## src/rtl/xif_result_commit_buffer_if.sv

```systemverilog
// Bundle of the FPU-side result input, the commit channel and the core-side
// XIF result output seen by xif_result_commit_buffer.
interface xif_result_commit_buffer_if #(
  parameter int DEPTH      = 4,
  parameter int X_ID_WIDTH = 4,
  parameter int XLEN       = 32
);
  localparam int CW = $clog2(DEPTH + 1);

  logic                  in_valid;
  logic                  in_ready;
  logic [X_ID_WIDTH-1:0] in_id;
  logic [XLEN-1:0]       in_data;
  logic [4:0]            in_rd;
  logic                  in_we;

  logic                  commit_valid;
  logic [X_ID_WIDTH-1:0] commit_id;
  logic                  commit_kill;

  logic                  result_valid;
  logic                  result_ready;
  logic [X_ID_WIDTH-1:0] result_id;
  logic [XLEN-1:0]       result_data;
  logic [4:0]            result_rd;
  logic                  result_we;

  logic [CW-1:0]         count;
  logic                  drop_pulse;

  modport master (
    output in_valid, in_id, in_data, in_rd, in_we,
    output commit_valid, commit_id, commit_kill,
    output result_ready,
    input  in_ready, result_valid, result_id, result_data, result_rd, result_we,
    input  count, drop_pulse
  );

  modport slave (
    input  in_valid, in_id, in_data, in_rd, in_we,
    input  commit_valid, commit_id, commit_kill,
    input  result_ready,
    output in_ready, result_valid, result_id, result_data, result_rd, result_we,
    output count, drop_pulse
  );
endinterface

```

## src/rtl/xif_result_commit_buffer.sv

```systemverilog
// In-order FIFO of FPU results gated by a per-id commit/kill scoreboard:
// committed heads are released to the core, killed heads are silently dropped.
module xif_result_commit_buffer #(
  parameter int DEPTH      = 4,
  parameter int X_ID_WIDTH = 4,
  parameter int XLEN       = 32
) (
  input logic                      ck,
  input logic                      rst,
  xif_result_commit_buffer_if.slave bus
);
  localparam int AW  = $clog2(DEPTH);
  localparam int CW  = $clog2(DEPTH + 1);
  localparam int NID = 1 << X_ID_WIDTH;

  typedef enum logic [1:0] {
    HEAD_EMPTY,
    HEAD_PENDING,
    HEAD_RELEASE,
    HEAD_DROP
  } head_state_e;

  logic [X_ID_WIDTH-1:0] id_mem   [DEPTH];
  logic [XLEN-1:0]       data_mem [DEPTH];
  logic [4:0]            rd_mem   [DEPTH];
  logic                  we_mem   [DEPTH];

  logic [AW-1:0]         wr_ptr_q, wr_ptr_d;
  logic [AW-1:0]         rd_ptr_q, rd_ptr_d;
  logic [CW-1:0]         count_q, count_d;
  logic [NID-1:0]        cmt_q, cmt_d;
  logic [NID-1:0]        kill_q, kill_d;

  head_state_e           head_state;
  logic [X_ID_WIDTH-1:0] head_id;
  logic                  empty;
  logic                  push;
  logic                  pop;

  assign empty   = (count_q == '0);
  assign head_id = id_mem[rd_ptr_q];

  // Head decision uses registered scoreboard only, so a RELEASE head cannot
  // be disturbed by a commit arriving in the same cycle.
  always_comb begin
    head_state = HEAD_EMPTY;
    if (!empty) begin
      if (!cmt_q[head_id])     head_state = HEAD_PENDING;
      else if (kill_q[head_id]) head_state = HEAD_DROP;
      else                      head_state = HEAD_RELEASE;
    end
  end

  assign bus.in_ready = (count_q != CW'(DEPTH));
  assign push         = bus.in_valid && bus.in_ready;
  assign pop          = ((head_state == HEAD_RELEASE) && bus.result_ready) ||
                        (head_state == HEAD_DROP);

  assign bus.result_valid = (head_state == HEAD_RELEASE);
  assign bus.drop_pulse   = (head_state == HEAD_DROP);
  assign bus.result_id    = empty ? '0 : head_id;
  assign bus.result_data  = empty ? '0 : data_mem[rd_ptr_q];
  assign bus.result_rd    = empty ? '0 : rd_mem[rd_ptr_q];
  assign bus.result_we    = empty ? 1'b0 : we_mem[rd_ptr_q];
  assign bus.count        = count_q;

  always_comb begin
    wr_ptr_d = wr_ptr_q;
    rd_ptr_d = rd_ptr_q;
    count_d  = count_q;
    cmt_d    = cmt_q;
    kill_d   = kill_q;

    if (push) wr_ptr_d = wr_ptr_q + AW'(1);
    if (pop)  rd_ptr_d = rd_ptr_q + AW'(1);

    case ({push, pop})
      2'b10:   count_d = count_q + CW'(1);
      2'b01:   count_d = count_q - CW'(1);
      default: count_d = count_q;
    endcase

    // First commit wins; a commit to the id being popped sees cmt already set.
    if (bus.commit_valid && !cmt_q[bus.commit_id]) begin
      cmt_d[bus.commit_id]  = 1'b1;
      kill_d[bus.commit_id] = bus.commit_kill;
    end
    if (pop) begin
      cmt_d[head_id]  = 1'b0;
      kill_d[head_id] = 1'b0;
    end
  end

  always_ff @(posedge ck or posedge rst) begin
    if (rst) begin
      wr_ptr_q <= '0;
      rd_ptr_q <= '0;
      count_q  <= '0;
      cmt_q    <= '0;
      kill_q   <= '0;
    end else begin
      wr_ptr_q <= wr_ptr_d;
      rd_ptr_q <= rd_ptr_d;
      count_q  <= count_d;
      cmt_q    <= cmt_d;
      kill_q   <= kill_d;
    end
  end

  // Payload storage needs no reset: it is only observed when count is non-zero.
  always_ff @(posedge ck) begin
    if (push) begin
      id_mem[wr_ptr_q]   <= bus.in_id;
      data_mem[wr_ptr_q] <= bus.in_data;
      rd_mem[wr_ptr_q]   <= bus.in_rd;
      we_mem[wr_ptr_q]   <= bus.in_we;
    end
  end
endmodule

```

## src/flat_wrapper.sv

```systemverilog
// flat-port wrapper written by rule: the top's interface ports become plain ports
module xif_result_commit_buffer_flat 
#(
  parameter int DEPTH      = 4,
  parameter int X_ID_WIDTH = 4,
  parameter int XLEN       = 32
)
  (ck, rst, bus_in_valid, bus_in_id, bus_in_data, bus_in_rd, bus_in_we, bus_commit_valid, bus_commit_id, bus_commit_kill, bus_result_ready, bus_in_ready, bus_result_valid, bus_result_id, bus_result_data, bus_result_rd, bus_result_we, bus_count, bus_drop_pulse);
  xif_result_commit_buffer_if #(.DEPTH(DEPTH), .X_ID_WIDTH(X_ID_WIDTH), .XLEN(XLEN)) bus_i ();
  input logic ck;
  input logic rst;
  input wire logic [$bits(bus_i.in_valid)-1:0] bus_in_valid;
  input wire logic [$bits(bus_i.in_id)-1:0] bus_in_id;
  input wire logic [$bits(bus_i.in_data)-1:0] bus_in_data;
  input wire logic [$bits(bus_i.in_rd)-1:0] bus_in_rd;
  input wire logic [$bits(bus_i.in_we)-1:0] bus_in_we;
  input wire logic [$bits(bus_i.commit_valid)-1:0] bus_commit_valid;
  input wire logic [$bits(bus_i.commit_id)-1:0] bus_commit_id;
  input wire logic [$bits(bus_i.commit_kill)-1:0] bus_commit_kill;
  input wire logic [$bits(bus_i.result_ready)-1:0] bus_result_ready;
  output wire logic [$bits(bus_i.in_ready)-1:0] bus_in_ready;
  output wire logic [$bits(bus_i.result_valid)-1:0] bus_result_valid;
  output wire logic [$bits(bus_i.result_id)-1:0] bus_result_id;
  output wire logic [$bits(bus_i.result_data)-1:0] bus_result_data;
  output wire logic [$bits(bus_i.result_rd)-1:0] bus_result_rd;
  output wire logic [$bits(bus_i.result_we)-1:0] bus_result_we;
  output wire logic [$bits(bus_i.count)-1:0] bus_count;
  output wire logic [$bits(bus_i.drop_pulse)-1:0] bus_drop_pulse;
  assign bus_i.in_valid = bus_in_valid;
  assign bus_i.in_id = bus_in_id;
  assign bus_i.in_data = bus_in_data;
  assign bus_i.in_rd = bus_in_rd;
  assign bus_i.in_we = bus_in_we;
  assign bus_i.commit_valid = bus_commit_valid;
  assign bus_i.commit_id = bus_commit_id;
  assign bus_i.commit_kill = bus_commit_kill;
  assign bus_i.result_ready = bus_result_ready;
  assign bus_in_ready = bus_i.in_ready;
  assign bus_result_valid = bus_i.result_valid;
  assign bus_result_id = bus_i.result_id;
  assign bus_result_data = bus_i.result_data;
  assign bus_result_rd = bus_i.result_rd;
  assign bus_result_we = bus_i.result_we;
  assign bus_count = bus_i.count;
  assign bus_drop_pulse = bus_i.drop_pulse;
  xif_result_commit_buffer #(.DEPTH(DEPTH), .X_ID_WIDTH(X_ID_WIDTH), .XLEN(XLEN)) u_core (.ck(ck), .rst(rst), .bus(bus_i));
endmodule
```

## config.mk

```make
export PLATFORM = ihp-sg13g2
export DESIGN_NAME = xif_result_commit_buffer_flat
export DESIGN_NICKNAME = d
export VERILOG_FILES = /design/src/rtl/xif_result_commit_buffer_if.sv /design/src/rtl/xif_result_commit_buffer.sv /design/src/flat_wrapper.sv
export SDC_FILE = /design/constraint.sdc
export NUM_CORES = 1
export LEC_CHECK = 0
export BUFFER_PORTS_ARGS = -buffer_cell sg13g2_buf_4
export CAP_MARGIN = 20
export CELL_PAD_IN_SITES_DETAIL_PLACEMENT = 1
export CELL_PAD_IN_SITES_GLOBAL_PLACEMENT = 1
export CORE_ASPECT_RATIO = 1.25
export CORE_UTILIZATION = 46
export DETAILED_ROUTE_END_ITERATION = 10
export PLACE_DENSITY = 0.85
export REMOVE_ABC_BUFFERS = 1
export SLEW_MARGIN = 0
export SYNTH_ARGS = -nofsm -noshare
export SYNTH_HDL_FRONTEND = slang
export SYNTH_SLANG_ARGS = --single-unit
```

## constraint.sdc

```tcl
create_clock -name ck -period 1.8 [get_ports ck]
set_input_delay 0.36 -clock ck [delete_from_list [all_inputs] [get_ports ck]]
set_output_delay 0.36 -clock ck [all_outputs]
set_load 0.03 [all_outputs]
```

==> results.sh, run 1 <==
export IMPL_postCtsHoldBufs=0
export IMPL_yosysWarnings=1
export IMPL_period_needed_ns=1.90
export IMPL_final_cell_mix="205 x dfrbpq_1, 174 x mux2_1, 168 x tiehi"
export IMPL_cp_start_kind="flip-flop"
export IMPL_die_y_microns=255
export IMPL_synth_cells=702
export IMPL_antenna_left=0
export IMPL_netlist_area_sq_um=17800
export IMPL_drv_slew=0
export IMPL_drtPass1Iterations=5
export IMPL_dieArea_sq_um=53900
export IMPL_critPathMaxFanout=6
export IMPL_drv_fanout=0
export IMPL_r2r_end="u_core.kill_q[11]"
export IMPL_start_util_pct=47.1
export IMPL_place_ws_ns=-0.0470
export IMPL_r2r_start="u_core.rd_ptr_q[0]"
export IMPL_gp_routability_congestion=0.497
export IMPL_drive_gt1_share_pct=17.6
export IMPL_critPathArrivalTime_ns=1.54
export IMPL_hold_path_class="in2reg"
export IMPL_dp_hpwl_microns=25200
export IMPL_crit_type="reg2out"
export IMPL_setup_viol=4
export IMPL_violations="setup timing"
export IMPL_peakVddDrop_mv=16.0
export IMPL_yosysSeqAreaShare_pct=56.9
export IMPL_num_nets_final=1090
export IMPL_netlist_top_cell_by_area="dfrbpq_1"
export IMPL_wirelength_microns=33300
export IMPL_track_usage_pct=8.23
export IMPL_fin_worst_skew_ns=0.00554
export IMPL_worstSkewPairLatency_ns=0.29
export IMPL_area_growth_syn_to_layout_pct=24.9
export IMPL_finalHoldViolCount=0
export IMPL_metal2_length_microns=19700
export IMPL_relSlewSlack_pct=84.4
export IMPL_slowest_delay_ns=0.27
export IMPL_cts_buffer_depth=3
export IMPL_rrSetupSlack_ns=0
export IMPL_worstPathRequired_ns=1.44
export IMPL_route_vias_total=6232
export IMPL_grt_pass1_wl_microns=51600
export IMPL_highest_layer="Metal4"
export IMPL_dr_wl_metal4_microns=260
export IMPL_path_cells="mux4_1 > buf_8 > buf_4 > mux4_1 > mux2_1 > a22oi_1 > nor2_2 > buf_4"
export IMPL_cap_violations=0
export IMPL_worst_r2r_path_depth=10
export IMPL_grt_pass1_vias=7022
export IMPL_antenna_cells=0
export IMPL_wl_metal3_microns=13400
export IMPL_drt_vias_per_instance=6.00
export IMPL_synth_top_cells_by_area="dfrbpq_1 57%, mux2_1 18%, mux4_1 12%"
export IMPL_nWellTaps=0
export IMPL_holdPathEnd="u_core.kill_q[8]"
export IMPL_grt_antenna_before_repair=0
export IMPL_die_x_microns=211
export IMPL_end_kind="output pin"
export IMPL_fill_cells=2181
export IMPL_final_common_cell="dfrbpq_1"
export IMPL_grt_max_degree=9
export IMPL_drtIter0Drc=270
export IMPL_port_buffers=99
export IMPL_hp_start="bus_commit_kill"
export IMPL_drc=0
export IMPL_worst_pin_slew_ns=0.391
export IMPL_holdPathStages=3
export IMPL_cts_buffers=31
export IMPL_io_pins=100
export IMPL_cts_sinks=207
export IMPL_post_route_period_util_pct=106
export IMPL_synth_top_area_share_pct=56.9
export IMPL_cts_tree="built"
export IMPL_core_sq_um=37900
export IMPL_setup_ws_ns=-0.0994
export IMPL_htree_levels=2
export IMPL_tns_ns=-0.209
export IMPL_outcome="finished, violations left"
export IMPL_cts_root_buf="buf_8"
export IMPL_grt_setup_unrepaired="yes"
export IMPL_synth_avg_cell_area_sq_um=25.4
export IMPL_p_per_area_nw_per_um2=1040
export IMPL_ys_seq_elements=207
export IMPL_max_freq_mhz=526
export IMPL_leakagePower_nw=1050
export IMPL_num_rows=57
export IMPL_synth_cell_types=27
export IMPL_grt_overflow_total=0
export IMPL_utilization_pct=58.8
export IMPL_wl_per_cell_microns=32.1
export IMPL_clk_pin_slew_worst_paths_ns=0.03
export IMPL_crit_slowest_cell="mux4_1"
-- report_power, final --
part	switching, mW	internal [mW]	total, mW
logic	3.92	5.20	9.12
registers	0.905	9.37	10.3
clock network	1.28	2.45	3.73
total	6.10	17.0	23.1
-- flip-flops by register name (all words and copies together), names as in the netlist --
register / cells
u_core.wr_ptr_q: 2
u_core.id_mem: 16
u_core.kill_q: 16
u_core.rd_mem: 20
u_core.we_mem: 4
u_core.rd_ptr_q: 2
u_core.bus.count: 3
u_core.cmt_q: 16
u_core.data_mem: 128
-- synth_stat cells --
cell,n
a22oi_1,29
inv_8,1
buf_1,33
inv_1,39
and2_1,8
or2_1,2
nand3b_1,2
nand3_1,20
xor2_1,2
a21oi_1,6
nor2b_1,45
mux2_1,174
buf_16,1
a21oi_2,1
dfrbpq_1,207
nor3_1,2
mux4_1,56
nor2_2,2
nor4_2,2
buf_2,15
nor2_1,11
and3_1,2
tiehi,1
xnor2_1,5
buf_8,5
nand2_1,28
buf_4,3
-- metrics by stage --
step,instances,power [mW],hold slack [ns],cell area (sq um)
finish,1039,23.1,0.269,22300
global route,1039,24.1,0.245,22300
CTS,1033,23.2,0.246,22200
detailed placement,995,19.1,0.280,20700
global placement,995,18.9,0.277,20700
floorplan,812,16.3,0.266,18500
-- worst max-delay path, delay by kind of cell, from the launching register on --
kind            cells  cell delay, ns
simple gates        1            0.06
buf+inv             3            0.28
compound gates      1            0.16
flops               1            0.24
mux                 3            0.51
-- how the worst max path moves through the flow --
| stage | from | end | depth (start not counted) |
|---|---|---|---|
| global route | u_core.rd_ptr_q[0] | bus_result_valid | 8 |
| CTS | u_core.rd_ptr_q[0] | bus_result_valid | 7 |
| detailed placement | u_core.rd_ptr_q[0] | bus_result_data[27] | 6 |
| global placement | u_core.rd_ptr_q[0] | bus_result_we | 5 |
| floorplan | u_core.bus.count[0] | u_core.data_mem[0][0] | 6 |
| finish | u_core.rd_ptr_q[0] | bus_drop_pulse | 8 |
-- logic make-up after synthesis --
family / after synthesis / share of synthesized area, %
AO/OA/AOI/OAI: 36 / 2.15
XOR/XNOR: 7 / 0.570
buffers and inverters: 97 / 4.56
flip-flops: 207 / 56.9
multiplexers: 230 / 29.7
other: 1 / 0.0407
AND/OR/NAND/NOR: 124 / 6.16
-- layer usage --
layer / vias to the layer above / GRT usage (%)
Metal2: 2930 / 22.3
Metal5: - / 0
Metal1: 3246 / -
Metal3: 56 / 11.8
Metal4: 0 / 0
-- area by class of cell --
| class | count | area, sq um | area share [%] |
|---|---|---|---|
| Clock buffer | 33 | 1390 | 6.23 |
| Clock inverter | 1 | 5.44 | 0.0244 |
| Inverter | 40 | 230 | 1.03 |
| Multi-Input combinational cell | 397 | 6890 | 30.9 |
| Sequential cell | 207 | 10100 | 45.5 |
| Tie cell | 168 | 1220 | 5.47 |
| Timing Repair Buffer | 193 | 2390 | 10.7 |
-- repair_timing --
item                                    CTS  global route
setup buffers                             4             7
gates resized for setup                  33             5
pin swaps                                 1             4
endpoints found under the setup margin   46            69
Note: power is estimated with default switching activity, not from simulation.
==> run 2: changes to the inputs <==
==> constraint.sdc (replaced) <==
create_clock -name ck -period 1.61 [get_ports ck]
set_input_delay 0.322 -clock ck [delete_from_list [all_inputs] [get_ports ck]]
set_output_delay 0.322 -clock ck [all_outputs]
set_load 0.03 [all_outputs]
==> run 2 against run 1 <==
Compared with the run above: final area grew 4.1%; flip-flop and latch count did not move; critical path type unchanged; hold slack worse by 0.039 ns; routed wire length rose by 5.9%; critical path depth rose by 2; the flow still finishes with violations (setup timing); largest power group is now combinational cells; sequential power up 12%; combinational power grew 30%; global-route usage grew 0.19 points; worst setup slack worse by 0.24 ns; sequential share of layout area shrank 1.8 points.
==> results.sh, run 2 (synthesized netlist as in run 1, its figures left out) <==
export IMPL_hold_path_class="in2reg"
export IMPL_period_needed_ns=1.95
export IMPL_num_rows=57
export IMPL_final_common_cell="dfrbpq_1"
export IMPL_setup_ws_ns=-0.344
export IMPL_worst_r2r_path_depth=13
export IMPL_dr_wl_metal4_microns=893
export IMPL_r2r_end="u_core.bus.count[1]"
export IMPL_route_vias_total=6421
export IMPL_grt_antenna_before_repair=0
export IMPL_final_cell_mix="205 x dfrbpq_1, 174 x mux2_1, 168 x tiehi"
export IMPL_start_util_pct=47.1
export IMPL_finalHoldViolCount=0
export IMPL_grt_setup_unrepaired="yes"
export IMPL_critPathMaxFanout=7
export IMPL_cts_buffer_depth=3
export IMPL_r2r_start="u_core.rd_ptr_q[0]"
export IMPL_p_per_area_nw_per_um2=1190
export IMPL_final_area_sq_um=23200
export IMPL_hp_start="bus_commit_kill"
export IMPL_core_sq_um=37900
export IMPL_cts_sinks=207
export IMPL_violations="setup timing"
export IMPL_drtIter0Drc=313
export IMPL_fin_worst_skew_ns=0.00955
export IMPL_grt_pass1_wl_microns=52700
export IMPL_worstPathRequired_ns=1.29
export IMPL_worstSkewPairLatency_ns=0.30
export IMPL_wl_per_cell_microns=33.1
export IMPL_end_kind="output pin"
export IMPL_power_frac_comb_pct=43.1
export IMPL_cts_buffers=31
export IMPL_die_y_microns=255
export IMPL_cts_tree="built"
export IMPL_reg_top3="u_core.data_mem (128), u_core.rd_mem (20)"
export IMPL_leakagePower_nw=1020
export IMPL_regMostFlops="u_core.data_mem"
export IMPL_place_ws_ns=-0.185
export IMPL_peakVddDrop_mv=20.4
export IMPL_drv_fanout=0
export IMPL_port_buffers=99
export IMPL_io_pins=100
export IMPL_largest_register_ffs=128
export IMPL_max_freq_mhz=512
export IMPL_drv_slew=0
export IMPL_post_route_period_util_pct=121
export IMPL_p_sw_mw=7.27
export IMPL_wl_metal3_microns=14100
export IMPL_track_usage_pct=8.42
export IMPL_drtPass1Iterations=4
export IMPL_metal2_length_microns=20300
export IMPL_drive_gt1_share_pct=22.4
export IMPL_p_int_mw=20.3
export IMPL_final_cells=1067
export IMPL_finalPower_mw=27.6
export IMPL_critPathArrivalTime_ns=1.63
export IMPL_pwr_share_clk_pct=15.3
export IMPL_drc=0
export IMPL_crit_type="reg2out"
export IMPL_htree_levels=2
export IMPL_cp_start_kind="flip-flop"
export IMPL_rrSetupSlack_ns=-0.21
export IMPL_holdPathStages=3
export IMPL_die_x_microns=211
export IMPL_grt_max_degree=9
export IMPL_wirelength_microns=35300
export IMPL_drt_vias_per_instance=6.02
export IMPL_grt_pass1_vias=7121
export IMPL_power_frac_seq_pct=41.6
export IMPL_area_growth_syn_to_layout_pct=30.0
export IMPL_cap_violations=0
export IMPL_gp_routability_congestion=0.504
export IMPL_nWellTaps=0
export IMPL_outcome="finished, violations left"
export IMPL_cts_root_buf="buf_8"
export IMPL_num_nets_final=1118
export IMPL_grt_overflow_total=0
export IMPL_antenna_left=0
export IMPL_holdPathEnd="u_core.kill_q[2]"
export IMPL_relSlewSlack_pct=84.0
export IMPL_worst_pin_slew_ns=0.401
export IMPL_p_sw_share_pct=26.4
export IMPL_clk_pin_slew_worst_paths_ns=0.03
export IMPL_place_area_sq_um=20900
export IMPL_placedCellCount=1016
export IMPL_dp_hpwl_microns=25200
export IMPL_antenna_cells=0
export IMPL_setup_viol=58
export IMPL_dieArea_sq_um=53900
[run 2: cell count changes in the layout (fill, tap and decap cells not counted), sizes merged]
cell,previous run,this run
buf,226,254
[run 2: how the worst max path moves through the flow]
stage	startpoint	to	slack, ns	cells past startpoint
2_1_floorplan	u_core.bus.count[0]	u_core.data_mem[0][0]	-1.65	6
4_1_cts	u_core.rd_ptr_q[0]	bus_result_valid	-0.34	9
3_3_place_gp	u_core.rd_ptr_q[0]	bus_result_we	-0.18	6
3_5_place_dp	u_core.rd_ptr_q[0]	u_core.cmt_q[7]	-0.18	10
6_report	u_core.rd_ptr_q[0]	bus_drop_pulse	-0.34	10
5_1_grt	u_core.rd_ptr_q[0]	bus_drop_pulse	-0.43	10
[run 2: power groups by stage]
stage	Clock [mW]	Sequential [mW]	Combinational, mW
2_1_floorplan	0	11.4	6.87
6_report	4.22	11.5	11.9
5_1_grt	4.42	11.7	12.6
3_5_place_dp	0	11.5	10.0
4_1_cts	4.24	11.5	11.3
3_3_place_gp	0	11.4	9.88
[run 2: area by class of cell]
class | count | area (sq um)
tie | 168 | 1220
inverter | 40 | 232
timing repair buffer | 221 | 3200
clock inverter | 1 | 5.44
sequential | 207 | 10100
multi-input combinational | 397 | 6990
fill | 2120 | 14700
clock buffer | 33 | 1390
[run 2: what timing repair did]
| action | 4_1_cts | 5_1_grt |
|---|---|---|
| resized for setup | 86 | 37 |
| pin swaps | 4 | 2 |
| endpoints found under the setup margin | 81 | 77 |
| hold buffers | 0 | 0 |
| setup buffers | 13 | 6 |
[run 2: per-layer routing]
metal | global-route usage (%) | up-vias | share of wire (%)
Metal5 | 0 | - | 0
Metal4 | 0.180 | 0 | 2.5
Metal3 | 12.2 | 85 | 40
Metal2 | 22.5 | 3035 | 57
Metal1 | - | 3301 | -
[run 2: per-stage QoR]
stage / hold slack (ns) / util [%] / TNS [ns]
final: 0.230 / 61.2 / -8.90
after global placement: 0.279 / 55.1 / -4.58
after global routing: 0.205 / 61.2 / -13.35
after CTS: 0.211 / 60.5 / -6.05
after floorplan: 0.266 / - / -250.26
after detailed placement: 0.284 / 55.1 / -7.25
[run 2: critical path: stages (launching register included)]
cell	delay [ns]
dfrbpq_2	0.21
buf_8	0.08
mux4_1	0.22
buf_8	0.11
buf_4	0.10
mux4_1	0.13
mux2_1	0.13
a22oi_1	0.12
buf_2	0.12
nor2_2	0.04
buf_8	0.08
==> run 3: changes to the inputs <==
--- a/config.mk
+++ b/config.mk
@@ -6,10 +6,11 @@
 export NUM_CORES = 1
 export LEC_CHECK = 0
 export BUFFER_PORTS_ARGS = -buffer_cell sg13g2_buf_4
-export CAP_MARGIN = 20
+export CAP_MARGIN = 30
 export CELL_PAD_IN_SITES_DETAIL_PLACEMENT = 1
 export CELL_PAD_IN_SITES_GLOBAL_PLACEMENT = 1
 export CORE_ASPECT_RATIO = 1.25
+export CORE_MARGIN = 25
 export CORE_UTILIZATION = 46
 export DETAILED_ROUTE_END_ITERATION = 10
 export PLACE_DENSITY = 0.85
==> constraint.sdc (replaced) <==
create_clock -name ck -period 1.7 [get_ports ck]
set_input_delay 0.34 -clock ck [delete_from_list [all_inputs] [get_ports ck]]
set_output_delay 0.34 -clock ck [all_outputs]
set_load 0.03 [all_outputs]
==> run 3 against run 2 <==
Compared with the run above: the flow still finishes with violations (setup timing); via count shrank 2.3%; power down 9.1%; non-clock buffer count down 11; clock power down 5.7%; largest power group is now sequential cells.
==> results.sh, run 3 (synthesized netlist as in run 1, its figures left out) <==
export IMPL_cts_buffer_depth=3
export IMPL_io_pins=100
export IMPL_leakagePower_nw=1040
export IMPL_crit_top_cell="mux4_1"
export IMPL_place_area_sq_um=20800
export IMPL_grt_pass1_vias=6950
export IMPL_drt_vias_per_instance=5.94
export IMPL_grt_antenna_before_repair=0
export IMPL_outcome="finished, violations left"
export IMPL_dp_hpwl_microns=26100
export IMPL_cts_tree="built"
export IMPL_grt_setup_unrepaired="yes"
export IMPL_final_common_cell="dfrbpq_1"
export IMPL_cts_root_buf="buf_8"
export IMPL_cp_start_kind="flip-flop"
export IMPL_drc=0
export IMPL_worstSkewPairLatency_ns=0.30
export IMPL_area_growth_syn_to_layout_pct=27.4
export IMPL_track_usage_pct=7.47
export IMPL_rrSetupSlack_ns=-0.11
export IMPL_postCtsHoldBufs=0
export IMPL_fill_cells=2150
export IMPL_wl_per_cell_microns=33.0
export IMPL_crit_type="reg2out"
export IMPL_route_vias_total=6275
export IMPL_reg_top3="u_core.data_mem (128), u_core.rd_mem (20)"
export IMPL_post_route_period_util_pct=115
export IMPL_fin_worst_skew_ns=0.00683
export IMPL_cts_sinks=207
export IMPL_worstPathRequired_ns=1.36
export IMPL_die_x_microns=226
export IMPL_drv_slew=0
export IMPL_worst_pin_slew_ns=0.365
export IMPL_cts_buffers=31
export IMPL_finalPower_mw=25.1
export IMPL_nWellTaps=0
export IMPL_setup_viol=38
export IMPL_finalHoldViolCount=0
export IMPL_hold_path_class="in2reg"
export IMPL_htree_levels=2
export IMPL_grt_pass1_wl_microns=52500
export IMPL_tns_ns=-2.61
export IMPL_dieArea_sq_um=61100
export IMPL_num_nets_final=1107
export IMPL_relSlewSlack_pct=85.4
export IMPL_final_area_sq_um=22700
export IMPL_drtPass1Iterations=4
export IMPL_clk_pin_slew_worst_paths_ns=0.03
export IMPL_crit_slowest_cell="mux4_1"
export IMPL_slowest_delay_ns=0.26
export IMPL_start_util_pct=47.1
export IMPL_port_buffers=99
export IMPL_grt_max_degree=9
export IMPL_regMostFlops="u_core.data_mem"
export IMPL_drive_gt1_share_pct=19.9
export IMPL_gp_routability_congestion=0.504
export IMPL_peakVddDrop_mv=12.5
export IMPL_end_kind="output pin"
export IMPL_critPathMaxFanout=7
export IMPL_num_rows=57
export IMPL_cap_violations=0
export IMPL_largest_register_ffs=128
export IMPL_antenna_cells=0
export IMPL_core_sq_um=37900
export IMPL_critPathArrivalTime_ns=1.62
export IMPL_drv_fanout=0
export IMPL_path_cells="mux4_1 > buf_8 > inv_8 > mux4_1 > mux4_1 > buf_2 > nor2b_2 > buf_8"
export IMPL_die_y_microns=270
export IMPL_max_freq_mhz=511
export IMPL_grt_overflow_total=0
export IMPL_antenna_left=0
export IMPL_final_cell_mix="206 x dfrbpq_1, 174 x mux2_1, 168 x tiehi"
export IMPL_violations="setup timing"
export IMPL_wirelength_microns=34800
export IMPL_p_per_area_nw_per_um2=1100
export IMPL_drtIter0Drc=260
export IMPL_period_needed_ns=1.96
export IMPL_setup_ws_ns=-0.257
[run 3: cell types whose count changed in the layout (fill, tap and decap cells not counted), moves of 3 or more]
cell     before  now
buf_1        57   52
buf_8        47   25
nor2b_2      25    8
buf_16       34   31
nor2b_1      20   37
buf_2        30   24
buf_4        86  111
[run 3: layout make-up]
class | count | area (sq um) | share of cell area [%]
Clock buffer | 33 | 1390 | 6.11
Tie cell | 168 | 1220 | 5.37
Inverter | 40 | 230 | 1.01
Clock inverter | 1 | 5.44 | 0.0240
Multi-Input combinational cell | 397 | 6920 | 30.5
Timing Repair Buffer | 210 | 2810 | 12.4
Sequential cell | 207 | 10100 | 44.6
[run 3: worst max-delay path, delay by kind of cell, from the launching register on]
kind,cells,cell delay [ns]
DFF,1,0.23
buffers and inverters,4,0.32
muxes,3,0.68
and+or+nand+nor,1,0.09
[run 3: repair_timing]
| item | 4_1_cts | 5_1_grt |
|---|---|---|
| endpoints found under the setup margin | 62 | 83 |
| pin swaps | 5 | 3 |
| setup buffers | 6 | 10 |
| cloned | 0 | 0 |
| resized for setup | 36 | 35 |
[run 3: final timing paths]
check | startpoint | to | cells past startpoint
worst min register to register | u_core.kill_q[1] | u_core.kill_q[1] | 2
max in group asynchronous | rst | u_core.kill_q[11] | 4
worst max register to register | u_core.rd_ptr_q[0] | u_core.bus.count[1] | 10
min in group asynchronous | rst | u_core.cmt_q[4] | 3
worst min-delay path | bus_in_data[7] | u_core.data_mem[2][7] | 2
worst max-delay path | u_core.rd_ptr_q[0] | bus_result_valid | 8
[run 3: per-layer routing]
layer	up-vias	GRT usage, %	wire length (microns)
Metal4	2	0.208	590
Metal3	73	10.9	14000
Metal5	-	0	7
Metal2	2913	19.8	20200
Metal1	3287	-	-
[run 3: through the flow]
stage	util [%]	hold WS, ns	cells	worst slack [ns]
global route	60.0	0.215	1056	-0.317
floorplan	-	0.266	812	-1.56
detailed placement	55.0	0.285	1009	-0.0779
finish	60.0	0.245	1056	-0.257
CTS	59.3	0.217	1049	-0.250
global placement	55.0	0.276	1009	-0.0442
[run 3: power breakdown]
group	internal, mW	total (mW)	switching [mW]
combinational	5.98	10.3	4.27
clock	2.60	3.98	1.38
sequential	9.92	10.9	0.937
total	18.5	25.1	6.59
